This run uses the ASAP7 PDK with modified .lib files. The gates' delay, capacitance and power values were changed, so the results differ from those of the original ASAP7. The other PDK files (.lef, .gds, wire RC) are unchanged.

### src/rtl/bin2r4_encoder_pkg.sv
// -----------------------------------------------------------------------------
// bin2r4_encoder_pkg
//   Shared radix-4 signed-digit definitions: digit width, the five digit codes,
//   the encoder FSM state type and the Booth radix-4 recoding function.
//   The same codes are used by the radix-4-to-binary converter and the SRT
//   quotient logic, so any change here changes the digit bus everywhere.
// -----------------------------------------------------------------------------
package bin2r4_encoder_pkg;

  // Width of one signed digit code on the digit bus.
  localparam int DIG_W = 3;

  // Digit codes. Sign-magnitude flavoured: bit 2 set means negative.
  // Codes 011, 100 and 111 are never produced.
  localparam logic [DIG_W-1:0] R4_ZERO = 3'b000;
  localparam logic [DIG_W-1:0] R4_P1   = 3'b001;
  localparam logic [DIG_W-1:0] R4_P2   = 3'b010;
  localparam logic [DIG_W-1:0] R4_M1   = 3'b110;
  localparam logic [DIG_W-1:0] R4_M2   = 3'b101;

  typedef enum logic {
    ST_IDLE,
    ST_EMIT
  } state_e;

  // Booth radix-4 recoding of one overlapping bit triple
  // {b[2i+1], b[2i], b[2i-1]} -> d_i = -2*b[2i+1] + b[2i] + b[2i-1].
  function automatic logic [DIG_W-1:0] booth_code(input logic [2:0] triple);
    logic [DIG_W-1:0] code;
    unique case (triple)
      3'b000:  code = R4_ZERO;
      3'b001:  code = R4_P1;
      3'b010:  code = R4_P1;
      3'b011:  code = R4_P2;
      3'b100:  code = R4_M2;
      3'b101:  code = R4_M1;
      3'b110:  code = R4_M1;
      default: code = R4_ZERO;  // 3'b111: -2 + 1 + 1
    endcase
    return code;
  endfunction

endpackage

### src/rtl/booth_r4_digit.sv
// -----------------------------------------------------------------------------
// booth_r4_digit
//   Combinational map from one overlapping Booth bit triple to a radix-4
//   signed-digit code. One instance per output digit.
// Ports:
//   triple  in   3      {b[2i+1], b[2i], b[2i-1]}
//   code    out  DIG_W  digit code (R4_ZERO/P1/P2/M1/M2)
// -----------------------------------------------------------------------------
module booth_r4_digit
  import bin2r4_encoder_pkg::*;
(
  input  logic [2:0]       triple,
  output logic [DIG_W-1:0] code
);

  assign code = booth_code(triple);

endmodule

### src/rtl/bin2r4_encoder.sv
// -----------------------------------------------------------------------------
// bin2r4_encoder
//   Sequential binary-to-radix-4 signed-digit encoder. An unsigned mantissa is
//   Booth-recoded into NDIG digits in {-2..+2} in one cycle at accept time;
//   the digits then stream out most-significant first, one per handshake,
//   under valid/ready flow control. The packed digit word is also presented
//   and a one-cycle word_valid pulse follows the last digit.
//   WIDTH must be even and >= 4; NDIG is derived and must not be overridden.
// Ports:
//   clk         in   1            rising-edge clock
//   rst         in   1            asynchronous active-high reset
//   in_valid    in   1            input word valid
//   in_ready    out  1            encoder idle, can accept a word
//   in_data     in   WIDTH        unsigned binary mantissa
//   dig_valid   out  1            dig holds a valid digit
//   dig_ready   in   1            consumer accepts dig
//   dig         out  3            digit code of weight 4^dig_idx
//   dig_idx     out  IDX_W        weight index of the current digit
//   dig_last    out  1            current digit is index 0
//   word        out  3*NDIG       packed digits, digit i at [3i+2:3i]
//   word_valid  out  1            one-cycle pulse after the last digit
// -----------------------------------------------------------------------------
module bin2r4_encoder
  import bin2r4_encoder_pkg::*;
#(
  parameter  int WIDTH = 24,
  localparam int NDIG  = WIDTH / 2 + 1,
  localparam int IDX_W = $clog2(NDIG)
) (
  input  logic                  clk,
  input  logic                  rst,
  input  logic                  in_valid,
  output logic                  in_ready,
  input  logic [WIDTH-1:0]      in_data,
  output logic                  dig_valid,
  input  logic                  dig_ready,
  output logic [DIG_W-1:0]      dig,
  output logic [IDX_W-1:0]      dig_idx,
  output logic                  dig_last,
  output logic [DIG_W*NDIG-1:0] word,
  output logic                  word_valid
);

  // ---------------------------------------------------------------------------
  // Parallel recoding. ext[j] holds b[j-1]: a zero below the LSB for b[-1] and
  // two zeros above the MSB so the top digit sees {0, 0, b[WIDTH-1]}, which
  // keeps it non-negative (0 or +1) and makes the digit sum equal in_data.
  // ---------------------------------------------------------------------------
  logic [WIDTH+2:0]        ext;
  logic [DIG_W*NDIG-1:0]   codes;

  assign ext = {2'b00, in_data, 1'b0};

  for (genvar i = 0; i < NDIG; i++) begin : g_dig
    booth_r4_digit u_dig (
      .triple (ext[2*i+2 : 2*i]),
      .code   (codes[DIG_W*i +: DIG_W])
    );
  end

  // ---------------------------------------------------------------------------
  // Control: IDLE accepts a word, EMIT walks idx down from NDIG-1 to 0.
  // ---------------------------------------------------------------------------
  state_e                state, state_nxt;
  logic [IDX_W-1:0]      idx, idx_nxt;
  logic                  load;
  logic                  word_valid_nxt;
  logic [DIG_W*NDIG-1:0] word_q;
  logic                  word_valid_q;

  always_comb begin
    // NOTE: every signal written here gets a default first so that no path
    // through the case leaves it unassigned, which would infer a latch.
    state_nxt      = state;
    idx_nxt        = idx;
    load           = 1'b0;
    word_valid_nxt = 1'b0;
    unique case (state)
      ST_IDLE: begin
        if (in_valid) begin
          load      = 1'b1;
          idx_nxt   = IDX_W'(NDIG - 1);
          state_nxt = ST_EMIT;
        end
      end
      ST_EMIT: begin
        if (dig_ready) begin
          if (idx == '0) begin
            state_nxt      = ST_IDLE;
            word_valid_nxt = 1'b1;
          end else begin
            idx_nxt = idx - 1'b1;
          end
        end
      end
      default: state_nxt = ST_IDLE;
    endcase
  end

  // NOTE: sequential state uses non-blocking assignments so every flop samples
  // the pre-edge values regardless of statement or block ordering.
  always_ff @(posedge clk or posedge rst) begin
    if (rst) begin
      state        <= ST_IDLE;
      idx          <= '0;
      word_valid_q <= 1'b0;
    end else begin
      state        <= state_nxt;
      idx          <= idx_nxt;
      word_valid_q <= word_valid_nxt;
    end
  end

  // The word register is visible on the word port and must read zero after
  // reset, so unlike a pure datapath register it carries a reset. It is only
  // reloaded on accept and holds across the return to IDLE.
  always_ff @(posedge clk or posedge rst) begin
    if (rst) begin
      word_q <= '0;
    end else if (load) begin
      word_q <= codes;
    end
  end

  // ---------------------------------------------------------------------------
  // Outputs are decoded from registers only, so an asynchronous reset takes
  // them to their reset values without waiting for a clock edge, and they are
  // naturally stable while the consumer stalls.
  // ---------------------------------------------------------------------------
  assign in_ready   = (state == ST_IDLE);
  assign dig_valid  = (state == ST_EMIT);
  assign dig        = dig_valid ? word_q[DIG_W*idx +: DIG_W] : R4_ZERO;
  assign dig_idx    = idx;
  assign dig_last   = dig_valid && (idx == '0);
  assign word       = word_q;
  assign word_valid = word_valid_q;

endmodule
### config.mk
export PLATFORM = asap7
export DESIGN_NAME = bin2r4_encoder
export DESIGN_NICKNAME = d
export VERILOG_FILES = /design/src/rtl/bin2r4_encoder_pkg.sv /design/src/rtl/booth_r4_digit.sv /design/src/rtl/bin2r4_encoder.sv
export SDC_FILE = /design/constraint.sdc
export NUM_CORES = 1
export LEC_CHECK = 0
export BUFFER_PORTS_ARGS = -buffer_cell BUFx2_ASAP7_75t_R
export CORE_MARGIN = 1
export CORE_UTILIZATION = 56
export CORNER = TC
export CTS_BUF_LIST = BUFx4_ASAP7_75t_R BUFx8_ASAP7_75t_R
export CTS_CLUSTER_SIZE = 10
export DETAILED_ROUTE_END_ITERATION = 8
export PLACE_DENSITY = 0.8
export SLEW_MARGIN = 10
export SYNTH_ARGS = -nofsm -noshare
export SYNTH_HDL_FRONTEND = slang
export SYNTH_SLANG_ARGS = --single-unit
export TC_NLDM_LIB_FILES = /design/modified/asap7sc7p5t_AO_RVT_TT_nldm_211120.lib /design/modified/asap7sc7p5t_INVBUF_RVT_TT_nldm_220122.lib /design/modified/asap7sc7p5t_OA_RVT_TT_nldm_211120.lib /design/modified/asap7sc7p5t_SIMPLE_RVT_TT_nldm_211120.lib /design/modified/asap7sc7p5t_SEQ_RVT_TT_nldm_220123.lib
export TNS_END_PERCENT = 20
### constraint.sdc
# times in ps, capacitances in fF
create_clock -name clk -period 350 [get_ports clk]
set_clock_uncertainty 5 [all_clocks]
set_input_delay 35 -clock clk [delete_from_list [all_inputs] [get_ports clk]]
set_output_delay 35 -clock clk [all_outputs]
set_load 2 [all_outputs]
### asap7_excerpts/config.mk
# Some lines of asap7/config.mk
# The design's config.mk overrides what is set with ?=.
export DONT_USE_CELLS          = *x1p*_ASAP7* *xp*_ASAP7*
export DONT_USE_CELLS          += SDF* ICG*
export IO_PLACER_H             ?= M4
export IO_PLACER_V             ?= M5
export PLACE_DENSITY ?= 0.60
export MIN_ROUTING_LAYER       ?= M2
export MIN_CLK_ROUTING_LAYER   ?= M4
export MAX_ROUTING_LAYER       ?= M7
### asap7_excerpts/tech.lef
# Some lines of asap7/lef/asap7_tech_1x_201209.lef
LAYER M1
  TYPE ROUTING ;
  DIRECTION VERTICAL ;
  PITCH 0.036 ;
  WIDTH 0.018 ;
END M1
LAYER M2
  TYPE ROUTING ;
  DIRECTION HORIZONTAL ;
  WIDTH 0.018 ;
  PITCH 0.045 0.036 ;
END M2
LAYER M3
  TYPE ROUTING ;
  DIRECTION VERTICAL ;
  PITCH 0.036 ;
  WIDTH 0.018 ;
END M3
LAYER M4
  TYPE ROUTING ;
  DIRECTION HORIZONTAL ;
  PITCH 0.048 ;
  WIDTH 0.024 ;
END M4
LAYER M5
  TYPE ROUTING ;
  DIRECTION VERTICAL ;
  PITCH 0.048 ;
  WIDTH 0.024 ;
END M5
LAYER M6
  TYPE ROUTING ;
  DIRECTION HORIZONTAL ;
  PITCH 0.064 ;
  WIDTH 0.032 ;
END M6
LAYER M7
  TYPE ROUTING ;
  DIRECTION VERTICAL ;
  PITCH 0.064 ;
  WIDTH 0.032 ;
  TYPE ROUTING ;
  DIRECTION VERTICAL ;
END M7
# Some lines of asap7/lef/asap7sc7p5t_28_R_1x_220121a.lef
SITE asap7sc7p5t
  CLASS CORE ;
  SIZE 0.054 BY 0.270 ;
END asap7sc7p5t
### asap7_excerpts/setRC.tcl
# Some lines of asap7/setRC.tcl
# Resistance in kohm and capacitance in fF, per um of wire. Final timing uses extracted values instead.
set_layer_rc -layer M2 -resistance 4.62311E-02 -capacitance 1.84542E-01
set_layer_rc -layer M3 -resistance 3.63251E-02 -capacitance 1.53955E-01
set_layer_rc -layer M4 -resistance 2.03083E-02 -capacitance 1.89434E-01
set_layer_rc -layer M5 -resistance 1.93005E-02 -capacitance 1.71593E-01
set_layer_rc -layer M6 -resistance 1.18619E-02 -capacitance 1.76146E-01
set_layer_rc -layer M7 -resistance 1.25311E-02 -capacitance 1.47030E-01
set_wire_rc -signal -resistance 3.23151E-02 -capacitance 1.73323E-01
set_wire_rc -clock -resistance 5.13971E-02 -capacitance 1.44549E-01
### asap7_excerpts/modified/cells.lib
/* Modified .lib (not the original ASAP7 values) */
/* An excerpt, not the whole library; the values are the modified ones that the flow read. Cells:
   for some kinds of gate, the type with the most instances after synthesis of the first run. Some
   cells of the worst setup path after layout of the first run are included. Delay tables are given
   for some arcs of that path, cut to the rows and columns near its slews and loads. Where several
   tables fit an arc's edges, the slowest sets its delay; tables that set no delay on this path are
   left out. The other tables are samples, cut to their first index points. Units and nominal
   conditions, the same in each file, are given once. Other cells, attributes and tables are
   omitted. */
/* /design/modified/asap7sc7p5t_AO_RVT_TT_nldm_211120.lib (modified) */
library (asap7sc7p5t_AO_RVT_TT_nldm_211120) {
  delay_model : table_lookup;
  capacitive_load_unit (1,ff);
  leakage_power_unit : "1pW";
  time_unit : "1ps";
  voltage_unit : "1V";
  nom_voltage : 0.7;
  lu_table_template (delay_template_7x7_x1) {
    variable_1 : input_net_transition;
    variable_2 : total_output_net_capacitance;
  }
  power_lut_template (power_template_7x7_x1) {
    variable_1 : input_transition_time;
    variable_2 : total_output_net_capacitance;
  }
  cell (AO21x1_ASAP7_75t_R) {
    area : 0.08748;
    leakage_power () {
      value : 182;
    }
    pin (Y) {
      direction : output;
      function : "(A1 * A2) + (B)";
      internal_power () {
        related_pin : "B";
        when : "(!A1 * !A2)";
        rise_power (power_template_7x7_x1) {
          index_1 ("5, 10");
          index_2 ("0.72, 1.44, 2.88");
          values ( \
            "0.0636754, 0.0662294, 0.0683204", \
            "0.0610546, 0.0634643, 0.0656321" \
          );
        }
      }
    }
    pin (A1) {
      direction : input;
      capacitance : 0.67835;
    }
    pin (A2) {
      direction : input;
      capacitance : 0.695424;
    }
    pin (B) {
      direction : input;
      capacitance : 0.696299;
    }
  }
  cell (AO32x1_ASAP7_75t_R) {
    area : 0.11664;
    pin (Y) {
      direction : output;
      function : "(A1 * A2 * A3) + (B1 * B2)";
      timing () {
        related_pin : "B1";
        timing_sense : positive_unate;
        timing_type : combinational;
        when : "(A1 * A2 * !A3 * B2)";
        cell_fall (delay_template_7x7_x1) {
          index_1 ("5, 10, 20");
          index_2 ("0.72, 1.44, 2.88");
          values ( \
            "23.3513, 26.1875, 30.9358", \
            "24.5236, 27.4521, 32.1188", \
            "26.9443, 29.7974, 34.5476" \
          );
        }
      }
    }
    pin (A1) {
      direction : input;
      capacitance : 0.612927;
    }
    pin (A2) {
      direction : input;
      capacitance : 0.508584;
    }
    pin (A3) {
      direction : input;
      capacitance : 0.567699;
    }
    pin (B1) {
      direction : input;
      capacitance : 0.540522;
    }
    pin (B2) {
      direction : input;
      capacitance : 0.489382;
    }
  }
}
/* /design/modified/asap7sc7p5t_INVBUF_RVT_TT_nldm_220122.lib (modified) */
library (asap7sc7p5t_INVBUF_RVT_TT_nldm_211120) {
  lu_table_template (delay_template_7x7_x1) {
    variable_1 : input_net_transition;
    variable_2 : total_output_net_capacitance;
  }
  cell (BUFx2_ASAP7_75t_R) {
    area : 0.0729;
    leakage_power () {
      value : 169.168;
    }
    pin (Y) {
      direction : output;
      function : "A";
    }
    pin (A) {
      direction : input;
      capacitance : 0.59305;
    }
  }
  cell (BUFx3_ASAP7_75t_R) {
    area : 0.08748;
    pin (Y) {
      direction : output;
      function : "A";
      timing () {
        related_pin : "A";
        timing_sense : positive_unate;
        timing_type : combinational;
        cell_rise (delay_template_7x7_x1) {
          index_1 ("10, 20, 40");
          index_2 ("2.88, 5.76, 11.52");
          values ( \
            "25.7441, 31.3128, 41.7207", \
            "30.0572, 35.5885, 45.8848", \
            "37.0511, 42.6749, 53.101" \
          );
        }
      }
    }
    pin (A) {
      direction : input;
      capacitance : 0.698845;
    }
  }
  cell (INVx1_ASAP7_75t_R) {
    area : 0.04374;
    leakage_power () {
      value : 90.0395;
    }
    pin (Y) {
      direction : output;
      function : "!A";
      timing () {
        related_pin : "A";
        timing_sense : negative_unate;
        timing_type : combinational;
        cell_rise (delay_template_7x7_x1) {
          index_1 ("5, 10");
          index_2 ("0.72, 1.44");
          values ( \
            "8.70301, 12.4", \
            "10.9612, 14.636" \
          );
        }
      }
    }
    pin (A) {
      direction : input;
      capacitance : 0.681921;
    }
  }
}
/* /design/modified/asap7sc7p5t_OA_RVT_TT_nldm_211120.lib (modified) */
library (asap7sc7p5t_OA_RVT_TT_nldm_211120) {
  lu_table_template (delay_template_7x7_x1) {
    variable_1 : input_net_transition;
    variable_2 : total_output_net_capacitance;
  }
  power_lut_template (power_template_7x7_x1) {
    variable_1 : input_transition_time;
    variable_2 : total_output_net_capacitance;
  }
  cell (OA211x2_ASAP7_75t_R) {
    area : 0.11664;
    leakage_power () {
      value : 400.868;
    }
    pin (Y) {
      direction : output;
      function : "(A1 * B * C) + (A2 * B * C)";
      timing () {
        related_pin : "C";
        timing_sense : positive_unate;
        timing_type : combinational;
        when : "(A1 * A2 * B)";
        cell_fall (delay_template_7x7_x1) {
          index_1 ("20, 40");
          index_2 ("1.44, 2.88");
          values ( \
            "64.8402, 71.1143", \
            "76.652, 82.9168" \
          );
        }
      }
      internal_power () {
        related_pin : "C";
        when : "(!A1 * A2 * B)";
        rise_power (power_template_7x7_x1) {
          index_1 ("5, 10, 20");
          index_2 ("1.44, 2.88, 5.76");
          values ( \
            "0.175153, 0.180906, 0.188257", \
            "0.173318, 0.179201, 0.187057", \
            "0.172012, 0.177444, 0.184827" \
          );
        }
      }
    }
    pin (A1) {
      direction : input;
      capacitance : 0.463687;
    }
    pin (A2) {
      direction : input;
      capacitance : 0.491063;
    }
    pin (B) {
      direction : input;
      capacitance : 0.374121;
    }
    pin (C) {
      direction : input;
      capacitance : 0.384231;
    }
  }
}
/* /design/modified/asap7sc7p5t_SIMPLE_RVT_TT_nldm_211120.lib (modified) */
library (asap7sc7p5t_SIMPLE_RVT_TT_nldm_211120) {
  lu_table_template (delay_template_7x7_x1) {
    variable_1 : input_net_transition;
    variable_2 : total_output_net_capacitance;
  }
  cell (AND2x2_ASAP7_75t_R) {
    area : 0.08748;
    leakage_power () {
      value : 265.121;
    }
    pin (Y) {
      direction : output;
      function : "(A * B)";
      timing () {
        related_pin : "A";
        timing_sense : positive_unate;
        timing_type : combinational;
        cell_rise (delay_template_7x7_x1) {
          index_1 ("5, 10");
          index_2 ("1.44, 2.88, 5.76");
          values ( \
            "21.78, 25.7962, 32.774", \
            "23.1376, 27.1417, 34.1464" \
          );
        }
      }
    }
    pin (A) {
      direction : input;
      capacitance : 0.642824;
    }
    pin (B) {
      direction : input;
      capacitance : 0.700008;
    }
  }
  cell (NAND2x1_ASAP7_75t_R) {
    area : 0.08748;
    leakage_power () {
      value : 160.574;
    }
    pin (Y) {
      direction : output;
      function : "(!A) + (!B)";
      timing () {
        related_pin : "B";
        timing_sense : negative_unate;
        timing_type : combinational;
        cell_fall (delay_template_7x7_x1) {
          index_1 ("20, 40");
          index_2 ("0.72, 1.44");
          values ( \
            "15.4259, 19.7943", \
            "19.4846, 25.5178" \
          );
        }
      }
    }
    pin (A) {
      direction : input;
      capacitance : 1.0892;
    }
    pin (B) {
      direction : input;
      capacitance : 1.08936;
    }
  }
  cell (NOR2x1_ASAP7_75t_R) {
    area : 0.08748;
    leakage_power () {
      value : 176.435;
    }
    pin (Y) {
      direction : output;
      function : "(!A * !B)";
      timing () {
        related_pin : "A";
        timing_sense : negative_unate;
        timing_type : combinational;
        cell_rise (delay_template_7x7_x1) {
          index_1 ("5, 10");
          index_2 ("0.72, 1.44");
          values ( \
            "9.4011, 12.243", \
            "10.9242, 13.7885" \
          );
        }
      }
    }
    pin (A) {
      direction : input;
      capacitance : 1.0314;
    }
    pin (B) {
      direction : input;
      capacitance : 1.0477;
    }
  }
  cell (OR3x1_ASAP7_75t_R) {
    area : 0.08748;
    leakage_power () {
      value : 187.694;
    }
    pin (Y) {
      direction : output;
      function : "(A) + (B) + (C)";
      timing () {
        related_pin : "A";
        timing_sense : positive_unate;
        timing_type : combinational;
        cell_rise (delay_template_7x7_x1) {
          index_1 ("5, 10, 20");
          index_2 ("0.72, 1.44");
          values ( \
            "14.7682, 18.1652", \
            "16.6282, 20.0187", \
            "19.8195, 23.2182" \
          );
        }
      }
    }
    pin (A) {
      direction : input;
      capacitance : 0.63883;
    }
    pin (B) {
      direction : input;
      capacitance : 0.597307;
    }
    pin (C) {
      direction : input;
      capacitance : 0.597616;
    }
  }
  cell (TIEHIx1_ASAP7_75t_R) {
    area : 0.04374;
    leakage_power () {
      value : 2.1307;
    }
    pin (H) {
      direction : output;
      function : "1";
    }
  }
  cell (XNOR2x2_ASAP7_75t_R) {
    area : 0.16038;
    leakage_power () {
      value : 390.286;
    }
    pin (Y) {
      direction : output;
      function : "(A * B) + (!A * !B)";
      timing () {
        related_pin : "A";
        timing_sense : positive_unate;
        timing_type : combinational;
        when : "B";
        cell_rise (delay_template_7x7_x1) {
          index_1 ("5, 10");
          index_2 ("1.44, 2.88");
          values ( \
            "26.5895, 31.0768", \
            "27.9914, 32.4782" \
          );
        }
      }
    }
    pin (A) {
      direction : input;
      capacitance : 1.16719;
    }
    pin (B) {
      direction : input;
      capacitance : 1.12842;
    }
  }
}
/* /design/modified/asap7sc7p5t_SEQ_RVT_TT_nldm_220123.lib (modified) */
library (asap7sc7p5t_SEQ_RVT_TT_nldm_220123) {
  lu_table_template (delay_template_7x7) {
    variable_1 : input_net_transition;
    variable_2 : total_output_net_capacitance;
  }
  power_lut_template (passive_power_template_7x1) {
    variable_1 : input_transition_time;
  }
  cell (DFFASRHQNx1_ASAP7_75t_R) {
    area : 0.37908;
    leakage_power () {
      value : 369.35;
    }
    pin (QN) {
      direction : output;
      function : "IQN";
      timing () {
        related_pin : "CLK";
        timing_sense : non_unate;
        timing_type : rising_edge;
        cell_rise (delay_template_7x7) {
          index_1 ("20, 40");
          index_2 ("0.72, 1.44, 2.88, 5.76");
          values ( \
            "73.2759, 80.0388, 91.1221, 109.456", \
            "80.5288, 87.271, 98.3684, 116.708" \
          );
        }
      }
    }
    pin (CLK) {
      direction : input;
      capacitance : 0.606398;
      internal_power () {
        when : "(!D * !RESETN * !SETN * !QN)";
        rise_power (passive_power_template_7x1) {
          index_1 ("5, 10");
          values ( \
            "0.210941, 0.208645" \
          );
        }
      }
    }
    pin (D) {
      direction : input;
      capacitance : 0.735799;
    }
    pin (RESETN) {
      direction : input;
      capacitance : 0.969125;
    }
    pin (SETN) {
      direction : input;
      capacitance : 1.41408;
    }
    ff (IQN,IQNN) {
      clear : "!SETN";
      clocked_on : "CLK";
      next_state : "!D";
      preset : "!RESETN";
    }
  }
}
# results with the modified .lib
### Word-level counts from Yosys, hierarchy flattened

Cells that the tools add are included.

| word-level totals | value |
|---|---|
| bits in registers | 45 |
| output and inout bits | 50 |
| logic and storage cells | 131 |

| operators by class | value |
|---|---|
| $add $sub $neg | 1 |
| multipliers | 1 |
| equal/unequal tests | 72 |
| shifts and indexed selects | 1 |
| mux-type cells | 26 |
| bitwise operators | 1 |
| reduce and logical (&&, ||, !) cells | 25 |

Operators with widths:

| kind | count |
|---|---|
| 3-bit case mux with 4 select lines | 11 |
| 3-bit == test (second input constant) | 33 |
| 3-bit by 2-bit == test with 1-bit output (second input constant) | 22 |
| 2-bit OR reduction | 22 |
| 39-bit by 7-bit indexed part select with 3-bit output | 1 |
| 3-bit by 1-bit == test with 1-bit output (second input constant) | 11 |
| 4-bit 2-to-1 mux | 3 |
| 3-bit case mux with 3 select lines | 1 |
| 1-bit 2-to-1 mux | 8 |
| 4-bit case mux with 2 select lines | 1 |
| 2-bit by 4-bit multiplier with 6-bit output (first input constant) | 1 |
| 2-bit inequality test (second input constant) | 3 |
| 2-bit == test (second input constant) | 2 |
| 4-bit logical NOT | 1 |
| 4-bit by 1-bit subtractor with 4-bit output (second input constant) | 1 |
| 3-bit 2-to-1 mux | 1 |
| 3-bit AND reduction | 1 |
| 2-bit by 1-bit == test with 1-bit output (second input constant) | 1 |
| 1-bit case mux with 2 select lines | 1 |
| 1-bit logical AND | 1 |
| 1-bit inverter | 1 |

### Longest topological paths before layout

Gate-level depths: netlist of the first run.

| depth | value |
|---|---|
| word-level depth | 4 |
| gate-level depth with buffers | 5 |
| depth with buffers taken out | 4 |

### Modules after synthesis

A second synthesis of the first run with hierarchy kept.

| unflattened totals | value |
|---|---|
| cells, all modules | 371 |
| area total of the unflattened synthesis | 45.854 µm² |

By module, submodules not included:

| module | instances | cells an instance | area each (µm²) |
|---|---|---|---|
| bin2r4_encoder | 1 | 267 | 35.998 |
| booth_r4_digit | 13 | 8 | 0.758 |

### Least setup slack after synthesis of the first run

Ideal clock, no wire load.

| timing | value |
|---|---|
| kind | reg-to-output |
| start point | register idx[1] (netlist: dig_idx[1]) |
| end point | output port dig[2] |
| arrival | 274.1 ps |
| slack | 35.9 ps |
| stages on the path, launching flop included | 5 |
| buffers on the path | 1 |
| path through | DFFASRHQNx1 > BUFx2 > OA211x2 > AO21x1 > AO32x1 |

| on the way | value |
|---|---|
| cells in the longest elaborated chain, start to end | 3 |

Ends and longest elaborated chain:

| element | line | RTL |
|---|---|---|
| from (decl) | bin2r4_encoder.sv:65 | `logic [IDX_W-1:0] idx, idx_nxt;` |
| from (signal assigned) | bin2r4_encoder.sv:109 | `idx <= idx_nxt;` |
| 2-bit by 4-bit multiplier with 6-bit output | bin2r4_encoder.sv:132 | `assign dig = dig_valid ? word_q[DIG_W*idx +: DIG_W] : R4_ZERO;` |
| 39-bit by 7-bit indexed part select with 3-bit output | bin2r4_encoder.sv:132 |  |
| 3-bit 2-to-1 mux | bin2r4_encoder.sv:132 |  |
| to (decl) | bin2r4_encoder.sv:37 | `output logic [DIG_W-1:0] dig,` |

No other way between the ends.

### Worst setup path after layout of the first run

| timing | value |
|---|---|
| start point | register idx[1] (netlist: dig_idx[1]) |
| end point | output port dig[1] |

The elaborated chain is that of the path after synthesis.

### Use of the excerpt's cells after synthesis of the first run

Instances and area:

| cell | count | area of all instances (µm²) |
|---|---|---|
| INVx1 | 58 | 2.537 |
| AO21x1 | 54 | 4.724 |
| DFFASRHQNx1 | 43 | 16.300 |
| OA211x2 | 22 | 2.566 |
| NAND2x1 | 21 | 1.837 |
| AND2x2 | 19 | 1.662 |
| BUFx2 | 15 | 1.094 |
| XNOR2x2 | 12 | 1.925 |
| OR3x1 | 12 | 1.050 |
| AO32x1 | 5 | 0.583 |
| BUFx3 | 5 | 0.437 |
| NOR2x1 | 5 | 0.437 |
| TIEHIx1 | 1 | 0.044 |
| types not in the excerpt (14) | 52 | 6.211 |
| total | 324 | 41.407 |

### Slew, load and delay along the final worst setup path of the first run

Loads are pin plus wire capacitance. Wire resistance can move a delay away from a plain table lookup.

| start of the path | value |
|---|---|
| kind | reg-to-output |
| clock arrival at the launching flip-flop | 79.5 ps |

Arc by arc:

| cell | timing arc | transitions | input wire delay (ps) | slew at the input (ps) | load (fF) | arc delay (ps) |
|---|---|---|---|---|---|---|
| DFFASRHQNx1 | CLK->QN | rise->rise | 0.0 | 39.3 | 1.80 | 89.7 |
| BUFx3 | A->Y | rise->rise | 0.1 | 38.8 | 7.25 | 44.6 |
| NAND2x1 | B->Y | rise->fall | 0.5 | 35.0 | 0.69 | 18.2 |
| OA211x2 | C->Y | fall->fall | 0.1 | 20.4 | 0.93 | 62.8 |
| AO21x1 | B->Y | fall->fall | 0.1 | 20.9 | 0.92 | 21.2 |
| AO32x1 | B1->Y | fall->fall | 0.1 | 9.4 | 1.34 | 26.8 |
| BUFx2 | A->Y | fall->fall | 0.3 | 13.4 | 2.24 | 30.3 |

| end of the path | value |
|---|---|
| arrival | 374.6 ps |
| required time | 310.0 ps |
| slack | -64.6 ps |

# results with the modified .lib
==> results of run 1 <==
synth_stat cells (2+ instances only):
master / count / area (um^2)
OA211x2: 22 / 2.57
AOI21x1: 12 / 1.40
AOI22x1: 4 / 0.583
DFFASRHQNx1: 43 / 16.3
OA21x2: 14 / 1.43
OR3x1: 12 / 1.05
AO21x1: 54 / 4.72
XNOR2x2: 12 / 1.92
NAND2x1: 21 / 1.84
NOR2x1: 5 / 0.437
BUFx2: 15 / 1.09
AND2x2: 19 / 1.66
BUFx3: 5 / 0.437
OAI22x1: 5 / 0.729
AO32x1: 5 / 0.583
INVx1: 58 / 2.54
AND3x1: 5 / 0.437
AOI221x1: 2 / 0.408
BUFx6f: 3 / 0.437
metal layers:
| layer | routed length (um) | global-route usage | vias to the layer above |
|---|---|---|---|
| M1 | - | - | 1307 |
| M4 | 89 | 0.0305 | 46 |
| M6 | 0 | 0 | 0 |
| M5 | 45 | 0.0362 | 0 |
| M3 | 420 | 0.196 | 214 |
| M7 | 0 | 0 | - |
| M2 | 294 | 0.204 | 1794 |
power by group through the flow:
stage / Sequential (mW) / Clock (mW) / Combinational (mW)
after floorplan: 0.253 / 0 / 0.389
after global placement: 0.266 / 0 / 0.508
after detailed placement: 0.266 / 0 / 0.514
after CTS: 0.257 / 0.0841 / 0.551
after global routing: 0.262 / 0.0885 / 0.583
final: 0.258 / 0.0840 / 0.557
path summary, 6_finish.rpt:
path,startpoint,endpoint,cells past startpoint
hold / removal,rst,word[12]$_DFFE_PP0P_,4
max in group asynchronous,rst,word[30]$_DFFE_PP0P_,4
hold reg to reg,word[33]$_DFFE_PP0P_,word[33]$_DFFE_PP0P_,1
min in group clk,in_data[2],word[4]$_DFFE_PP0P_,4
setup reg to reg,dig_valid$_DFF_PP0_,word[11]$_DFFE_PP0P_,6
setup / recovery,dig_idx[1]$_DFFE_PP0P_,dig[1],6
cell usage in the layout, fill, tap and decap left out, drive strengths merged:
cell,n
BUF,122
INV,63
AO21,54
DFFASRHQN,43
TIEHI,43
OA211,22
NAND2,22
AND2,20
OA21,14
XNOR2,12
OR3,12
AOI21,12
AND3,6
AO32,5
OAI22,5
NOR2,5
AOI22,4
AOI221,2
TIELO,2
logic make-up after synthesis:
group           after synthesis  share of synthesized area
other cells                   2                    0.00211
compound gates              118                      0.300
flops                        43                      0.394
buf+inv                      84                      0.115
xor+xnor                     12                     0.0465
simple gates                 65                      0.143
repair_timing:
item,CTS,global route
pin swaps,4,0
endpoints found under the setup margin,6,6
cloned,1,0
gates resized for setup,8,8
setup buffers,3,0
hold endpoints to repair,58,0
hold buffers,28,0
final cells by class:
class                           instances  area (um^2)
Tap cell                               62         1.81
Clock inverter                          3        0.219
Fill cell                             409         18.3
Timing Repair Buffer                  117         9.19
Inverter                               60         2.73
Sequential cell                        43         16.3
Tie cell                               45         1.97
Clock buffer                            5        0.510
Multi-Input combinational cell        195         20.4
sequential cells by signal (all words and copies together), names as in the netlist:
name,flops
word,37
dig_valid,1
word_valid,1
dig_idx,4
through the flow:
stage          std cells   util  TNS [ps]  hold slack [ps]  total power, mW
2_1_floorplan        367      -         0             37.7            0.642
3_3_place_gp         490  0.694         0             68.9            0.774
3_5_place_dp         490  0.694         0             68.7            0.779
4_1_cts              530  0.741      -194             3.95            0.892
5_1_grt              530  0.744      -236             1.95            0.934
6_report             530  0.744      -201           -0.892            0.899
tightest hold or removal path, cell delays in order:
cell	delay [ps]
BUFx2	20
BUFx2	25
INVx2	10
BUFx6f	50
==> metrics, run 1 <==
CP Cell Sequence=BUFx3, NAND2x1, OA211x2, AO21x1, AO32x1, BUFx2; slowest stage cell, crit path=DFFASRHQNx1; status=complete, but fails checks; Sw Pwr=0.440 mW; pre-CTS WS=17.3 ps; post-synth cell types=27; vias=3,361; RSZ-0062 raised after global routing=true; TritonCTS clock tree=done; Static Leak=60.9 nW; DRT iter0 DRCs=31; Yosys warnings=1; largest net degree at the start of global routing=44; CTS buffer count=5; nets=495; Die X=10.6 um; failing checks=hold timing, setup timing; Final setup viols=4; fin. max-slew vios=0; synth-to-layout area growth=28.2%; GRT overflow=0; required time worst endpoint=310 ps; CTS root buf=BUFx4; drt drc=0; Worst Tran Pin Value=120 ps; Buf+Inv Stages, Crit Path=2; port bufs=75; clk slew on worst S/H paths=39 ps; placed instance area=49.5 um^2; clock share of power=0.093; Pint=0.459 mW; Routed Antenna Nets=0; Sequential Power Share=0.287; WL per Instance=1.60 um; CP Class=flop to primary output; Pwr Density=16,900 nW/um^2; min cycle time layout=415 ps; Crit. End Element=primary output; CP Max Fanout=8; Ports=78; async set or reset register ratio after synthesis=1.00; dominant synthesized flop cell=DFFASRHQNx1; DP HPWL=654 um; switch share=0.489; Routed WL=849 um; Rel. slew slack=0.626; worst hold slack=-0.892 ps; VDD IR max=4.45 mV; die area=112 um^2; vias per std cell=6.34; post-synthesis sequential area ratio=0.394; slowest cell delay on critical path=90 ps; vias in the first global route=3,220; Fin. Hold Viols=1; worst-skew pair later-pin latency=81 ps; Final Cycle Share=1.18; Layout Cell Area excl Fill=53.1 um^2; H-tree depth=2; Logic pwr share=0.620; Hold WC Path Type=input pin to asynchronous set/reset pin; Synth Cell Area=41.4 um^2; R2R setup slack=17 ps; Syn Area/Cell=0.128 um^2; number of max-cap violations=0; Synth Register Bits=43; first drt pass iteration count=2; clock sink count=43; Max Freq=2410 MHz; cell family with most CP delay=compound AO/OA/AOI/OAI gates; wire length of the first global-routing pass=1400 um; Max Root-Sink Buffers=2; CP arrival=375 ps; GP Congestion=0.563; Setup crit start kind=flop; Post-Synthesis Cells=324; DIE HEIGHT=10.6 um; GRT Overall Usage=0.0953; Antenna Cells=0; initial core utilization=0.580; share of post-route cells with drive strength above 1=0.427; post-route setup slack=-64.6 ps; # rows=31; core area=71.4 um^2
No activity file was read; power rests on OpenSTA's default activity.
==> inputs of run 2 (changes only) <==
--- a/config.mk
+++ b/config.mk
@@ -6,12 +6,12 @@
 export NUM_CORES = 1
 export LEC_CHECK = 0
 export BUFFER_PORTS_ARGS = -buffer_cell BUFx2_ASAP7_75t_R
-export CORE_MARGIN = 1
 export CORE_UTILIZATION = 56
 export CORNER = TC
 export CTS_BUF_LIST = BUFx4_ASAP7_75t_R BUFx8_ASAP7_75t_R
 export CTS_CLUSTER_SIZE = 10
 export DETAILED_ROUTE_END_ITERATION = 8
+export HOLD_SLACK_MARGIN = 15.0
 export PLACE_DENSITY = 0.8
 export SLEW_MARGIN = 10
 export SYNTH_ARGS = -nofsm -noshare
==> constraint.sdc (replaced) <==
# times in ps, capacitances in fF
create_clock -name clk -period 350 [get_ports clk]
set_clock_uncertainty 5 [all_clocks]
set_input_delay 17.5 -clock clk [delete_from_list [all_inputs] [get_ports clk]]
set_output_delay 17.5 -clock clk [all_outputs]
set_load 2 [all_outputs]
# results with the modified .lib
==> metrics, run 2 (same netlist as run 1, synthesis figures left out) <==
first drt pass iteration count=4 (+2); worst hold path endpoint=word[6]$_DFFE_PP0P_; VDD IR max=4.02 mV (-9.6%); Routed Antenna Nets=0 (unchanged); Antenna Cells=0 (unchanged); Final setup viols=6 (+2); die area=112 um^2 (unchanged); worst-skew pair later-pin latency=80 ps (about the same); fin. max-slew vios=0 (unchanged); vias=3,633 (+8.1%); clock sink count=43 (unchanged); min cycle time layout=403 ps (-11.5 ps); fin util=0.790 (+0.0461); DP HPWL=647 um (-1.1%); Worst Tran Pin Value=153 ps (+33.2 ps); Filler cells=375 (-8.3%); most frequent cells in the layout=BUFx2 (150), INVx1 (57), AO21x1 (54); CP arrival=381 ps (+6 ps); pre-CTS WS=12.5 ps (-4.84 ps); clk slew on worst S/H paths=40 ps (about the same); leading cell type in the layout, fill and taps excluded=BUFx2; drt drc=0 (unchanged); Static Leak=64.8 nW (+6.4%); Hold Crit Depth=4; GP Congestion=0.554 (-1.6%); max FFs per register=37 (unchanged); vias in the first global route=3,457 (+7.4%); TritonCTS clock tree=done; # rows=31 (unchanged); share of post-route cells with drive strength above 1=0.478 (+0.0504); Max Root-Sink Buffers=2 (unchanged); CP Max Fanout=6 (-2); Final Cycle Share=1.15 (-0.0329); synth-to-layout area growth=36.2%; WL per Instance=1.59 um (-0.92%); failing checks=setup timing; Routed WL=919 um (+8.2%); status=complete, but fails checks; number of max-cap violations=0 (unchanged); Setup crit start kind=flop; core area=71.4 um^2 (unchanged); CTS buffer count=5 (unchanged); GRT Overall Usage=0.103 (+0.00799); GRT overflow=0 (unchanged); DRT iter0 DRCs=70 (+130%); Hold WC Path Type=input pin to flop; post-route setup slack=-53.1 ps (+11.5 ps); Max Freq=2480 MHz (+2.9%); CTS root buf=BUFx4; H-tree depth=2 (unchanged); Crit. End Element=primary output; CP Class=flop to primary output; Critical R2R Launch=dig_valid$_DFF_PP0_; RSZ-0062 raised after global routing=true; worst-case reg-to-reg path depth=4 (-2); required time worst endpoint=328 ps (+18 ps); reg2reg end=word[18]$_DFFE_PP0P_; DIE HEIGHT=10.6 um (unchanged); vias per std cell=6.27 (-1.1%); wire length of the first global-routing pass=1520 um (+8.9%); R2R setup slack=-2 ps (-18 ps); worst hold start=in_data[3]; largest net degree at the start of global routing=41 (-6.8%); Setup TNS Final=-153 ps (+48.0 ps); Ports=78 (unchanged); nets=544 (+9.9%); Pwr Density=16,000 nW/um^2 (-5.3%); port bufs=75 (unchanged); Die X=10.6 um (unchanged); Rel. slew slack=0.522 (-0.104); initial core utilization=0.580 (unchanged); Fin. Hold Viols=0 (-1)
==> run 2: final cells by class <==
cell class,count,area (um^2),area share
Clock buffer,5,0.510,0.00905
Clock inverter,3,0.219,0.00388
Inverter,60,2.70,0.0478
Multi-Input combinational cell,195,20.3,0.360
Sequential cell,43,16.3,0.289
Tap cell,62,1.81,0.0321
Tie cell,45,1.97,0.0349
Timing Repair Buffer,166,12.6,0.223
==> run 2: what timing repair did <==
item                                   4_1_cts  5_1_grt
setup buffers                                4        0
gates cloned                                 0        0
endpoints found under the hold margin       64        0
pin swaps                                    1        3
hold buffers                                78        0
setup endpoints to repair                    5        8
resized for setup                            4        2
==> run 2: where the power goes <==
part           switching (mW)  internal [mW]
Sequential             0.0660          0.194
Combinational           0.314          0.246
Clock                  0.0592         0.0247
Total                   0.439          0.465
==> run 2: worst max-delay path by stage <==
stage	from	end	slack, ps	depth (start not counted)
after floorplan	dig_valid$_DFF_PP0_	word[7]$_DFFE_PP0P_	41	5
after global placement	dig_idx[0]$_DFFE_PP0P_	dig[1]	21	6
after detailed placement	dig_idx[0]$_DFFE_PP0P_	dig[2]	12	6
after CTS	dig_idx[1]$_DFFE_PP0P_	dig[1]	-51	6
after global routing	dig_idx[1]$_DFFE_PP0P_	dig[1]	-60	6
final	dig_idx[1]$_DFFE_PP0P_	dig[1]	-53	6
==> run 2: layer usage <==
layer	global-route usage	routed length, um	vias to the layer above
M1	-	-	1405
M2	0.215	296	1919
M3	0.215	463	252
M4	0.0352	107	57
M5	0.0404	52	0
M6	0	0	0
M7	0	0	-
==> run 2: worst max-delay path, cell delays in order (launching register included) <==
cell and delay, ps:
DFFASRHQNx1 104, BUFx3 47, NAND2x1 17, OA211x2 58
AO21x1 20, AO32x1 27, BUFx3 27
==> run 2: metrics by stage <==
stage	hold slack [ps]	instance area [um^2]	cells	total power, mW
3_3_place_gp	48.3	49.5	489	0.771
6_report	17.2	56.4	579	0.904
2_1_floorplan	20.2	43.3	367	0.642
4_1_cts	16.4	56.3	579	0.902
5_1_grt	16.9	56.4	579	0.942
3_5_place_dp	48.5	49.5	489	0.775
